$ cat config.mk
export PLATFORM = ihp-sg13g2
export DESIGN_NAME = seg_scan_decoder
export DESIGN_NICKNAME = d
export VERILOG_FILES = /design/src/rtl/seg_scan_decoder.sv
export SDC_FILE = /design/constraint.sdc
export NUM_CORES = 1
export LEC_CHECK = 0
export BUFFER_PORTS_ARGS = -buffer_cell sg13g2_buf_2
export CORE_MARGIN = 24
export CORE_UTILIZATION = 55
export CTS_CLUSTER_SIZE = 6
export DETAILED_ROUTE_END_ITERATION = 10
export GPL_TIMING_DRIVEN = 0
export PLACE_DENSITY = 0.82
export SYNTH_ARGS = -nofsm -noshare
export SYNTH_HDL_FRONTEND = slang
export SYNTH_SLANG_ARGS = --single-unit
$ cat constraint.sdc
create_clock -name clk -period 2.9 [get_ports clk]
set_clock_uncertainty 0.1 [all_clocks]
set_input_delay 0.145 -clock clk [delete_from_list [all_inputs] [get_ports clk]]
set_output_delay 0.145 -clock clk [all_outputs]
set_load 0.01 [all_outputs]
$ cat src/rtl/seg_scan_decoder.sv
// Readback monitor for a multiplexed active-low 7-segment panel; decodes stable digits into a BCD frame.
// Defining SEG_ERR_CNT_EN adds the saturating err_cnt output.
module seg_scan_decoder #(
    parameter int N_DIGITS   = 4,
    parameter int STABLE_CYC = 4
) (
    input  logic                  clk,
    input  logic                  rst_n,
    input  logic [6:0]            Segs,
    input  logic [N_DIGITS-1:0]   An,
    input  logic                  err_clr,
    output logic [4*N_DIGITS-1:0] Digits,
    output logic                  frame_valid,
    output logic                  err
`ifdef SEG_ERR_CNT_EN
    ,
    output logic [7:0]            err_cnt
`endif
);

    localparam int         IDX_W    = (N_DIGITS > 1) ? $clog2(N_DIGITS) : 1;
    localparam int         KEY_W    = N_DIGITS + 7;
    localparam logic [7:0] STABLE_N = 8'(STABLE_CYC);

    typedef enum logic [1:0] {IDLE, TRACK, DONE} state_t;

    state_t                   state, state_d;
    logic [7:0]               cnt, cnt_d;
    logic [6:0]               s_segs;
    logic [N_DIGITS-1:0]      s_an, an_low, seen, seen_d;
    logic [KEY_W-1:0]         key, prev_key;
    logic                     one_hot, multi, multi_q;
    logic                     capture, frame_done, err_evt;
    logic [IDX_W-1:0]         idx;
    logic [3:0]               nibble;
    logic [N_DIGITS-1:0][3:0] shadow, merged;

    function automatic logic [3:0] decode(input logic [6:0] p);
        case (p)
            7'b0000001: decode = 4'h0;
            7'b1001111: decode = 4'h1;
            7'b0010010: decode = 4'h2;
            7'b0000110: decode = 4'h3;
            7'b1001100: decode = 4'h4;
            7'b0100100: decode = 4'h5;
            7'b0100000: decode = 4'h6;
            7'b0001111: decode = 4'h7;
            7'b0000000: decode = 4'h8;
            7'b0000100: decode = 4'h9;
            7'b1111111: decode = 4'hF;
            default:    decode = 4'hE;
        endcase
    endfunction

    assign key     = {s_an, s_segs};
    assign an_low  = ~s_an;
    assign one_hot = (an_low != '0) && ((an_low & (an_low - N_DIGITS'(1))) == '0);
    assign multi   = (an_low != '0) && !one_hot;
    assign nibble  = decode(s_segs);

    always_comb begin
        idx = '0;
        for (int i = 0; i < N_DIGITS; i++)
            if (an_low[i]) idx = IDX_W'(i);
    end

    // NOTE: every output of a combinational block gets a default first, so no path infers a latch.
    always_comb begin
        state_d = state;
        cnt_d   = cnt;
        capture = 1'b0;
        if (!one_hot) begin
            state_d = IDLE;
            cnt_d   = '0;
        end else begin
            case (state)
                IDLE: begin
                    state_d = TRACK;
                    cnt_d   = 8'd1;
                end
                TRACK: begin
                    if (key != prev_key) begin
                        cnt_d = 8'd1;
                    end else if (cnt >= STABLE_N) begin
                        capture = 1'b1;
                        state_d = DONE;
                    end else begin
                        cnt_d = cnt + 8'd1;
                    end
                end
                DONE: begin
                    if (key != prev_key) begin
                        state_d = TRACK;
                        cnt_d   = 8'd1;
                    end
                end
                default: begin
                    state_d = IDLE;
                    cnt_d   = '0;
                end
            endcase
        end
    end

    // Multi-anode errors fire only on the first cycle of each illegal strobe episode.
    always_comb begin
        merged      = shadow;
        merged[idx] = nibble;
        seen_d      = seen | (N_DIGITS'(1) << idx);
        frame_done  = capture && (&seen_d);
        err_evt     = (capture && (nibble == 4'hE)) || (multi && !multi_q);
    end

    // NOTE: shadow is reset along with seen so a reset mid-scan cannot leak stale digits into a frame.
    always_ff @(posedge clk) begin
        if (!rst_n) begin
            s_segs      <= '1;
            s_an        <= '1;
            prev_key    <= '1;
            multi_q     <= 1'b0;
            state       <= IDLE;
            cnt         <= '0;
            shadow      <= '1;
            seen        <= '0;
            Digits      <= '1;
            frame_valid <= 1'b0;
            err         <= 1'b0;
        end else begin
            s_segs      <= Segs;
            s_an        <= An;
            prev_key    <= key;
            multi_q     <= multi;
            state       <= state_d;
            cnt         <= cnt_d;
            frame_valid <= frame_done;
            if (capture) begin
                shadow <= merged;
                seen   <= frame_done ? '0 : seen_d;
                if (frame_done) Digits <= merged;
            end
            if (err_evt)      err <= 1'b1;
            else if (err_clr) err <= 1'b0;
        end
    end

`ifdef SEG_ERR_CNT_EN
    always_ff @(posedge clk) begin
        if (!rst_n) begin
            err_cnt <= '0;
        end else if (err_clr) begin
            err_cnt <= err_evt ? 8'd1 : 8'd0;
        end else if (err_evt && (err_cnt != 8'hFF)) begin
            err_cnt <= err_cnt + 8'd1;
        end
    end
`endif

endmodule
* Word-level counts from Yosys, hierarchy flattened
Index checks and enable logic that the tools add are counted.
** Operators by class
- Add/sub/neg operators :: 2
- Shift operators :: 1
- Equality and inequality tests :: 18
- Muxes and demuxes :: 22
- Bitwise operators :: 3
- Reductions and logical operators :: 19
- $lt $le $gt $ge :: 3
** Operator list (count)
- $pmux W4 S11 :: 1
- $mux W8 :: 3
- $pmux W8 S3 :: 1
- $eq A7 B7 Y1 const B :: 3
- $bwmux W16 :: 1
- $eq A7 B3 Y1 const B :: 2
- $eq A7 B6 Y1 const B :: 2
- $ne A11 B11 Y1 :: 1
- $mux W2 :: 5
- $add A8 B1 Y8 const B :: 1
- $demux W4 S2 :: 1
- $ge A8 B3 Y1 const B :: 1
- $mux W4 :: 2
- $eq A7 B1 Y1 const B :: 1
- $eq A7 B4 Y1 const B :: 1
- $eq A7 B5 Y1 const B :: 1
- $logic_not A7 Y1 :: 1
- $mux W1 :: 7
- $logic_and A1 B1 Y1 :: 6
- $ne A2 B2 Y1 const B :: 3
- $pmux W2 S3 :: 1
- $reduce_and A2 Y1 :: 3
- $and A4 B4 Y4 :: 1
- $eq A4 B4 Y1 const B :: 1
- other kinds (17) :: 18
** Word-level totals
- Register bits after elaboration :: 71
- Word-level logic and storage cells :: 82
- Input bits :: 14

* Logic depth before layout (Yosys ltp)
Gate-level depths: netlist of the first run.
- Word-level depth :: 10
- Depth in mapped cells :: 9

* Least setup slack after synthesis of the first run
OpenSTA, ideal clock, no wires.
- Path kind :: register to register
- Start point :: register s_an[1]
- End point :: register Digits[10]
- Path buffers :: 3
- Arrival time :: 1.330 ns
- Required time :: 2.672 ns
- Path slack :: 1.342 ns
- Library setup time :: 0.128 ns
- Cell stages (with the launch flop) :: 10
- Clock period less this slack :: 1.558 ns
- Cell sequence :: dfrbpq_1 buf_16 xor2_1 nor4_2 nand3_1 buf_4 nor4_2 nor2_2 buf_8 a22oi_1
** On the way
- Longest elaborated chain between the ends :: 9
- Elaborated cells between the ends (all ways) :: 24
- Those cells by class :: add/sub: 1; order compare: 2; eq/ne: 1; shift: 1; mux: 9; bitwise: 3; reduce/logical: 7
** RTL lines
- start: declaration :: RTL line 30 : logic [N_DIGITS-1:0] s_an, an_low, seen, seen_d;
- start signal: assignment :: RTL line 130 : s_an <= An;
- $not A4 Y4 :: RTL line 56 : assign an_low = ~s_an;
- $mux W1 :: RTL line 64 : if (an_low[i]) idx = IDX_W'(i);
- $mux W2 (2 in a row) :: RTL line 64
- $lt A2 B3 Y1 (not written as such), or another cell as far along :: RTL line 108 : merged[idx] = nibble;
- $logic_and A1 B1 Y1 (not written as such) or $or A4 B4 Y4 (tied branches) :: RTL line 108, 109
- $mux W4 (not written as such) or $reduce_and A4 Y1 (tied branches) :: RTL line 108, 110
- $demux W4 S2 or $logic_and A1 B1 Y1 (tied branches) :: RTL line 108, 110
- $bwmux W16 or $reduce_and A2 Y1 (tied branches)
- end signal: assignment :: RTL line 139 : if (frame_done) Digits <= merged;
- end: declaration :: RTL line 12 : output logic [4*N_DIGITS-1:0] Digits,
Several ways; a longest one is shown, not always the timed one.
A chain may end at the register's enable or synchronous reset.

* Worst setup path in the final report of the first run
- Start point :: register s_an[1]
- End point :: register Digits[14]
Same word-level chain as after synthesis.

==> impl_metrics.json, run 1 <==
{
  "crit_path_frequent_cell": "buf_1",
  "pwr-share-clk_pct": 33.2,
  "cts_buffers": 17,
  "setup_viol": 0,
  "violations": "fanout limit",
  "wl_um": 11300,
  "seqPwrFrac_pct": 60.3,
  "cts_tree": "done",
  "clock_sinks": 71,
  "fillers": 561,
  "grt_max_degree": 17,
  "clk_latency_ns": 0.33,
  "worstPathCellList": "buf_16, buf_1, xor2_1, nor4_2, and3_1, buf_1, nand3b_1, nor3_1, buf_2, buf_1, a22oi_1",
  "finalSetupTns_ns": 0,
  "cap_violations": 0,
  "drtIter0Drc": 281,
  "powerDensity_nw_per_um2": 258,
  "critPathLaunchType": "flop",
  "ioPinCount": 32,
  "slowest_stage": "nor3_1",
  "worst_slew_pin_slew_ns": 0.368,
  "drc_errors": 0,
  "placement.io_buffers": 30,
  "grt_pass1_vias": 2919,
  "core_area_sq_um": 11500,
  "firstDrtPassIters": 4,
  "cts_resized": 0,
  "register_area_sq_um": 3480,
  "die_w_um": 157,
  "critPathArrivalTime_ns": 2.23,
  "cts_buffer_depth": 2,
  "synth_top_area_share_pct": 53.2,
  "drt-vias-per-instance": 5.46,
  "cpPeakStageDelay_ns": 0.25,
  "ys_types": 38,
  "synthTopCellsByArea": "dfrbpq_1, nand2b_1, mux2_1, a22oi_1, xor2_1",
  "p_total_mw": 2.09,
  "drive_gt1_share_pct": 14.0,
  "wl_per_cell_um": 21.7,
  "nWellTaps": 0,
  "internal_power_mw": 1.74,
  "antenna-diode-count": 0,
  "slew_viol_final": 0,
  "antenna_found_initial": 0,
  "min_period_over_period_pct": 73.7,
  "share_comb_of_total_power_pct": 6.6,
  "gp_congestion": 0.469,
  "avgSynthCellArea_sq_um": 17.9,
  "cts_max_level": 4,
  "p_sw_uw": 350,
  "die_area_sq_um": 24700,
  "criticalPathCategory": "reg2reg",
  "final_nets": 527,
  "cts.clk_slew.worst_paths_ns": 0.03,
  "multi_input_area_sq_um": 2600,
  "drv_fanout": 1,
  "overflow": 0,
  "relSlewSlack_pct": 85.3,
  "crit_path_max_fanout": 8,
  "dp_hpwl_um": 8440,
  "endpoint_kind": "flop",
  "hold_viol_final": 0,
  "use_metal4_pct": 0.206,
  "fmax_mhz": 468,
  "ir_drop_mv": 1.96,
  "grt_usage_pct": 6.69,
  "yosys_warnings": 1,
  "seq_area_frac_synth_pct": 53.2,
  "syn_inst": 365,
  "ys_ff_latch": 71,
  "synth_top_cell_by_area": "dfrbpq_1",
  "rows": 28,
  "worstPathRequired_ns": 3.00,
  "rsz0062_at_grt": "false",
  "dr_total_vias": 2837,
  "detail-route-antenna-nets": 0,
  "syn_to_final_growth_pct": 24.0,
  "initial_core_util_pct": 56.7,
  "fin_crit_ns": 2.14,
  "grt_pass1_wl_um": 18300,
  "swShare_pct": 16.7,
  "min_path_type": "reg2reg",
  "grtUsagemetal3_pct": 9.90,
  "syn-cell-area_sq_um": 6540,
  "cts_root_buf": "buf_4",
  "status": "finished with violations",
  "top_usage_layer": "Metal2",
  "die_h_um": 157,
  "metal2_usage_pct": 17.6,
  "leakage_nw": 261
}
## kinds of logic after synthesis
| logic type | after synthesis | synth area share [%] |
|---|---|---|
| simple gates | 154 | 22.4 |
| flops | 71 | 53.2 |
| compound gates | 58 | 9.17 |
| buf+inv | 49 | 6.91 |
| mux | 19 | 5.30 |
| xor+xnor | 13 | 2.89 |
| other cells | 1 | 0.111 |
## critical path, delay by kind of cell, from the launching register on
kind | cells | cell delay (ns)
simple gates | 4 | 0.75
compound gates | 1 | 0.10
xor+xnor | 1 | 0.13
buf+inv | 5 | 0.73
flops | 1 | 0.21
## final timing paths
| kind | from | end | slack [ns] | depth (start not counted) |
|---|---|---|---|---|
| worst max register to register | s_an[1] | Digits[14] | 0.76 | 11 |
| worst max-delay path | s_an[1] | Digits[14] | 0.76 | 11 |
| worst min-delay path | Digits[10] | Digits[10] | 0.20 | 2 |
| worst min register to register | Digits[10] | Digits[10] | 0.20 | 2 |
## per-stage QoR
step / hold slack [ns] / instance area, sq um / util, % / worst slack [ns] / std cells
after floorplan: 0.142 / 7050 / - / 1.34 / 435
after detailed placement: 0.188 / 7420 / 64.4 / 0.783 / 479
after global placement: 0.184 / 7320 / 63.5 / 1.13 / 465
after global routing: 0.217 / 8110 / 70.3 / 0.604 / 520
final: 0.196 / 8110 / 70.3 / 0.764 / 520
after CTS: 0.197 / 8110 / 70.3 / 0.767 / 520
## layout by cell type, fill, tap and decap left out, types with 17 or more instances in the layout
master    netlist  layout
a22oi_1        17      17
buf_1          10      24
buf_2           2      32
buf_8           4      20
dfrbpq_1       71      71
inv_1          26      35
mux2_1         18      18
nand2_1        18      18
nand2b_1       40      40
nor2_1         23      23
o21ai_1        18      18
tiehi           1      71
## area by class of cell
class | count | share of cell area (%)
clock inverters | 9 | 0.604
clock buffers | 17 | 4.83
inverters | 27 | 1.83
flip-flops and latches | 71 | 42.9
plain buffers | 22 | 3.74
tie cells | 71 | 6.35
multi-input cells | 244 | 32.1
repair buffers | 59 | 7.63
## repair_timing
action	4_1_cts	5_1_grt
setup buffers	0	0
hold buffers	15	0
endpoints found under the hold margin	21	0
## per-layer routing
layer | part of all wire [%] | wire [um] | vias to the layer above
Metal3 | 42 | 4710 | 74
Metal1 | - | - | 1518
Metal4 | 3.4 | 380 | 2
Metal2 | 55 | 6180 | 1243
Metal5 | 0.062 | 7 | -
## power groups by stage
stage,clock [mW],sequential [mW],combinational [mW]
2_1_floorplan,0,1.27,0.0920
3_3_place_gp,0,1.27,0.114
3_5_place_dp,0,1.27,0.120
4_1_cts,0.707,1.26,0.133
5_1_grt,0.752,1.26,0.150
6_report,0.693,1.26,0.137
## synth_stat cells
cell type	count
and4_1	1
a21oi_1	13
nand2_2	1
buf_8	4
a21o_1	6
nor4_1	2
xnor2_1	1
nor2b_1	7
mux2_1	18
inv_2	1
and3_1	7
nand3b_1	2
nand2b_1	40
buf_16	1
nor2_2	1
and2_1	8
dfrbpq_1	71
inv_1	26
o21ai_1	18
tiehi	1
buf_4	5
buf_2	2
nand4_1	3
nand3_1	15
buf_1	10
a22oi_1	17
nand2_1	18
nor3_2	3
nor2b_2	1
nor4_2	5
a221oi_1	4
nor3_1	9
or2_1	6
nor2_1	23
mux2_2	1
xor2_1	12
or3_1	1
or2_2	1
## sequential cells by signal (all words and copies together) (netlist names)
signal       count
prev_key        11
Digits          16
s_an             4
multi_q          1
s_segs           7
state            2
seen             4
err              1
frame_valid      1
cnt              8
shadow          16
Power figures use the tool's default switching activity.
==> inputs of run 2 (changes only) <==
==> constraint.sdc (replaced) <==
create_clock -name clk -period 2.06 [get_ports clk]
set_clock_uncertainty 0.1 [all_clocks]
set_input_delay 0.103 -clock clk [delete_from_list [all_inputs] [get_ports clk]]
set_output_delay 0.103 -clock clk [all_outputs]
set_load 0.01 [all_outputs]
==> run 2 against run 1 <==
Compared with the run above:
- the run still ends with fanout limit unresolved
- setup slack lost 0.61 ns
- total power grew 41%
- clock power grew 41%
- routed wire length grew 0.65%
- largest cell class unchanged
==> impl_metrics.json, run 2 (same netlist as run 1, synthesis figures left out) <==
{
  "cts_buffer_depth": 2,
  "holdPathStages": 3,
  "cap_violations": 0,
  "cts.clk_slew.worst_paths_ns": 0.03,
  "wirelength_metal2_um": 6040,
  "use_metal4_pct": 0.206,
  "criticalPathCategory": "reg2reg",
  "grt_pass1_wl_um": 18300,
  "critPathLaunchType": "flop",
  "cts_root_buf": "buf_4",
  "ioPinCount": 32,
  "leakage_nw": 258,
  "wl_metal3_um": 4760,
  "critPathArrivalTime_ns": 2.00,
  "slew_viol_final": 0,
  "drc_errors": 0,
  "timing.rr.start": "s_an[1]",
  "worst-r2r-setup-slack_ns": 0.15,
  "status": "finished with violations",
  "wl_metal4_um": 560,
  "grt_max_degree": 17,
  "initial_core_util_pct": 56.7,
  "cts_buffers": 17,
  "wl_um": 11400,
  "grt_pass1_vias": 2919,
  "multi_input_area_sq_um": 2610,
  "top_usage_layer": "Metal2",
  "drv_fanout": 1,
  "design_area_sq_um": 8190,
  "drive_gt1_share_pct": 15.2,
  "worst_slew_pin_slew_ns": 0.365,
  "antenna-diode-count": 0,
  "place_area_sq_um": 7420,
  "ir_drop_mv": 2.76,
  "slowest_stage": "dfrbpq_1",
  "drt-vias-per-instance": 5.45,
  "r2r-end": "Digits[14]",
  "clk_latency_ns": 0.33,
  "crit_path_max_fanout": 8,
  "firstDrtPassIters": 5,
  "die_w_um": 157,
  "antenna_found_initial": 0,
  "min_path_type": "in2reg",
  "cpPeakStageDelay_ns": 0.20,
  "syn_to_final_growth_pct": 25.2,
  "powerDensity_nw_per_um2": 360,
  "overflow": 0,
  "holdPathEnd": "s_an[3]",
  "setup_viol": 0,
  "fin_crit_ns": 1.91,
  "drtIter0Drc": 297,
  "final_nets": 534,
  "p_total_mw": 2.95,
  "placement.io_buffers": 30,
  "crit_path_frequent_cell": "buf_2",
  "die_area_sq_um": 24700,
  "worstPathCellList": "buf_16, buf_2, xor2_1, nor4_2, and3_1, buf_1, nand3b_1, nor3_2, buf_2, buf_2, a22oi_1",
  "r2r_cells": 11,
  "min_period_over_period_pct": 92.5,
  "fmax_mhz": 525,
  "endpoint_kind": "flop",
  "nWellTaps": 0,
  "fillers": 555,
  "gp_congestion": 0.469,
  "clock_sinks": 71,
  "final_cell_mix": "dfrbpq_1, tiehi, nand2b_1",
  "wl_per_cell_um": 21.5,
  "hold_start": "An[3]",
  "dr_total_vias": 2873,
  "rsz0062_at_grt": "false",
  "metal2_usage_pct": 17.6,
  "relSlewSlack_pct": 85.4,
  "worstPathRequired_ns": 2.16,
  "detail-route-antenna-nets": 0,
  "register_area_sq_um": 3480,
  "cts_tree": "done",
  "die_h_um": 157,
  "dp_hpwl_um": 8440,
  "utilization_pct": 71.0,
  "rows": 28,
  "grt_usage_pct": 6.69,
  "violations": "fanout limit",
  "grtUsagemetal3_pct": 9.90,
  "reg_top3": "Digits: 16 flops, shadow: 16 flops, prev_key: 11 flops",
  "hold_viol_final": 0,
  "core_area_sq_um": 11500,
  "cts_max_level": 4
}
## run 2: routing by layer
layer	up-vias	share of wire, %
Metal1	1532	-
Metal2	1253	53
Metal3	88	42
Metal4	0	4.9
Metal5	-	0
## run 2: power by group
part           total, mW  internal, mW  switching [mW]
registers           1.77          1.76          0.0122
clock network      0.976         0.598           0.379
logic              0.197        0.0944           0.102
## run 2: area by class of cell
cell class              instances  share of cell area (%)
flip-flops and latches         71                    42.5
multi-input cells             244                    31.9
repair buffers                 66                    8.46
tie cells                      71                    6.29
clock buffers                  17                    4.78
plain buffers                  22                    3.70
inverters                      27                    1.84
clock inverters                 9                   0.598
## run 2: worst max path at each step
stage,startpoint,endpoint,slack (ns),cells past startpoint
2_1_floorplan,s_an[1],Digits[10],0.50,9
3_3_place_gp,s_segs[6],Digits[13],0.29,8
3_5_place_dp,s_an[1],Digits[14],-0.06,11
4_1_cts,s_an[1],Digits[14],0.03,11
5_1_grt,s_an[3],Digits[13],0.03,11
6_report,s_an[1],Digits[14],0.15,11
## run 2: critical path, delay by kind of cell (launching register included)
kind / cells / cell delay (ns)
simple gates: 4 / 0.67
buf+inv: 5 / 0.60
flops: 1 / 0.20
xor+xnor: 1 / 0.13
compound gates: 1 / 0.08
## run 2: per-stage QoR
stage | instances | hold slack (ns) | TNS [ns] | setup WS [ns]
6_report | 527 | 0.195 | 0 | 0.154
5_1_grt | 527 | 0.175 | 0 | 0.0262
4_1_cts | 520 | 0.180 | 0 | 0.0270
3_5_place_dp | 479 | 0.164 | -0.343 | -0.0573
3_3_place_gp | 465 | 0.163 | 0 | 0.293
2_1_floorplan | 435 | 0.0998 | 0 | 0.502
## run 2: timing repair
item / in CTS / in global routing
gates cloned: 0 / 0
gates resized for setup: 1 / 5
pin swaps: 0 / 2
hold buffers: 15 / 0
endpoints found under the setup margin: 8 / 8
hold endpoints to repair: 27 / 0
setup buffers: 0 / 7
==> inputs of run 3 (changes only) <==
--- a/config.mk
+++ b/config.mk
@@ -6,7 +6,6 @@
 export NUM_CORES = 1
 export LEC_CHECK = 0
 export BUFFER_PORTS_ARGS = -buffer_cell sg13g2_buf_2
-export CORE_MARGIN = 24
 export CORE_UTILIZATION = 55
 export CTS_CLUSTER_SIZE = 6
 export DETAILED_ROUTE_END_ITERATION = 10
==> run 3 against run 2 <==
Compared with the run above:
- the run still ends with fanout limit unresolved
- via count is 1.5% lower
- critical path depth stayed put
- register-to-register slack worse by 0.04 ns
- critical endpoint is now Digits[15]
- largest power group unchanged
- highest routed layer unchanged
==> impl_metrics.json, run 3 (same netlist as run 1, synthesis figures left out) <==
{
  "drtIter0Drc": 168,
  "post-place-ws_ns": -0.0571,
  "overflow": 0,
  "timing.rr.start": "s_an[1]",
  "wl_um": 11200,
  "status": "finished with violations",
  "p_sw_uw": 495,
  "internal_power_mw": 2.45,
  "utilization_pct": 71.2,
  "fmax_mhz": 515,
  "drv_fanout": 1,
  "swShare_pct": 16.8,
  "pwr-share-clk_pct": 33.2,
  "hold_start": "Segs[1]",
  "clk_latency_ns": 0.34,
  "detail-route-antenna-nets": 0,
  "relSlewSlack_pct": 84.9,
  "cp_top_family": "simple AND/OR/NAND/NOR gates",
  "worstPathCellList": "buf_16, buf_2, xor2_1, nor4_2, and3_1, buf_1, nand3b_1, nor3_2, buf_2, buf_2, a22oi_1",
  "wl_per_cell_um": 21.3,
  "ioPinCount": 32,
  "grt_max_degree": 17,
  "critPathBufInv": 5,
  "powerDensity_nw_per_um2": 360,
  "crit_path_frequent_cell": "buf_2",
  "clock_sinks": 71,
  "cts_buffer_depth": 2,
  "dp_hpwl_um": 8020,
  "setup_viol": 0,
  "final.setup.worst_slack_ns": 0.117,
  "reg_top3": "Digits: 16 flops, shadow: 16 flops, prev_key: 11 flops",
  "nWellTaps": 0,
  "cap_violations": 0,
  "die_w_um": 144,
  "register_area_sq_um": 3480,
  "rsz0062_at_grt": "false",
  "core_area_sq_um": 11500,
  "min_period_over_period_pct": 94.3,
  "fillers": 531,
  "crit_start": "s_an[1]",
  "hold_viol_final": 0,
  "slowest_stage": "dfrbpq_1",
  "cpPeakStageDelay_ns": 0.22,
  "leakage_nw": 259,
  "ir_drop_mv": 4.80,
  "seqPwrFrac_pct": 60.2,
  "cts_tree": "done",
  "endpoint_kind": "flop",
  "grt_usage_pct": 7.83,
  "placement.io_buffers": 30,
  "final_cell_mix": "dfrbpq_1, tiehi, nand2b_1",
  "grt_pass1_vias": 2966,
  "antenna-diode-count": 0,
  "drc_errors": 0,
  "grt_pass1_wl_um": 18600,
  "criticalPathCategory": "reg2reg",
  "share_comb_of_total_power_pct": 6.7,
  "cts_root_buf": "buf_4",
  "min_path_type": "in2reg",
  "multi_input_area_sq_um": 2610,
  "fin_crit_ns": 1.94,
  "rows": 28,
  "critPathArrivalTime_ns": 2.05,
  "drive_gt1_share_pct": 15.6,
  "cts.clk_slew.worst_paths_ns": 0.03,
  "die_area_sq_um": 20800,
  "cts_buffers": 17,
  "worstPathRequired_ns": 2.17,
  "gp_congestion": 0.466,
  "worst_slew_pin_slew_ns": 0.379,
  "violations": "fanout limit",
  "final_nets": 533,
  "cts_max_level": 4,
  "crit_path_max_fanout": 8,
  "syn_to_final_growth_pct": 25.0,
  "firstDrtPassIters": 4,
  "initial_core_util_pct": 57.0,
  "antenna_found_initial": 0,
  "drt-vias-per-instance": 5.38,
  "dr_total_vias": 2829,
  "slew_viol_final": 0,
  "die_h_um": 144,
  "critPathLaunchType": "flop"
}
==> run 3: cell count changes in the layout (fill, tap and decap cells not counted) <==
cell   change
buf_8      -1
buf_4      +1
buf_2      +2
buf_1      -3
==> run 3: worst paths after layout <==
kind | to | slack [ns] | depth (start not counted)
max | Digits[15] | 0.12 | 11
min | s_segs[1] | 0.19 | 3
max reg2reg | Digits[15] | 0.12 | 11
min reg2reg | Digits[9] | 0.20 | 2
==> run 3: worst min-delay path: cells and delay by family <==
family	cells	cell delay [ns]
and+or+nand+nor	1	0.05
buffers and inverters	2	0.41
==> run 3: layout make-up <==
| cell class | instances | area share [%] |
|---|---|---|
| Clock inverter | 9 | 0.599 |
| Buffer | 21 | 3.62 |
| Sequential cell | 71 | 42.5 |
| Timing Repair Buffer | 66 | 8.41 |
| Multi-Input combinational cell | 244 | 31.9 |
| Clock buffer | 17 | 4.79 |
| Tie cell | 71 | 6.30 |
| Inverter | 27 | 1.84 |
==> run 3: per-layer routing <==
layer,track usage [%],wire [um],part of all wire [%]
Metal2,20.4,6060,54
Metal4,0.484,396,3.5
Metal5,0,0,0
Metal3,11.6,4740,42
==> run 3: power groups by stage <==
stage	logic, mW	clock network, mW	registers (mW)
2_1_floorplan	0.130	0	1.79
3_3_place_gp	0.161	0	1.79
3_5_place_dp	0.170	0	1.79
4_1_cts	0.190	0.997	1.77
5_1_grt	0.216	1.05	1.77
6_report	0.196	0.977	1.77
==> run 3: per-stage QoR <==
stage / power, mW / cells / area (sq um) / hold WS [ns] / setup TNS (ns)
CTS: 2.96 / 522 / 8130 / 0.183 / 0
finish: 2.95 / 526 / 8180 / 0.193 / 0
detailed placement: 1.96 / 479 / 7420 / 0.165 / -0.266
floorplan: 1.91 / 435 / 7050 / 0.0998 / 0
global route: 3.04 / 526 / 8180 / 0.174 / 0
global placement: 1.95 / 465 / 7320 / 0.163 / 0
==> run 3: what timing repair did <==
action | in CTS | in global routing
hold buffers | 15 | 0
endpoints found under the hold margin | 27 | 0
setup buffers | 2 | 5
pin swaps | 0 | 2
gates resized for setup | 3 | 7
endpoints found under the setup margin | 8 | 9
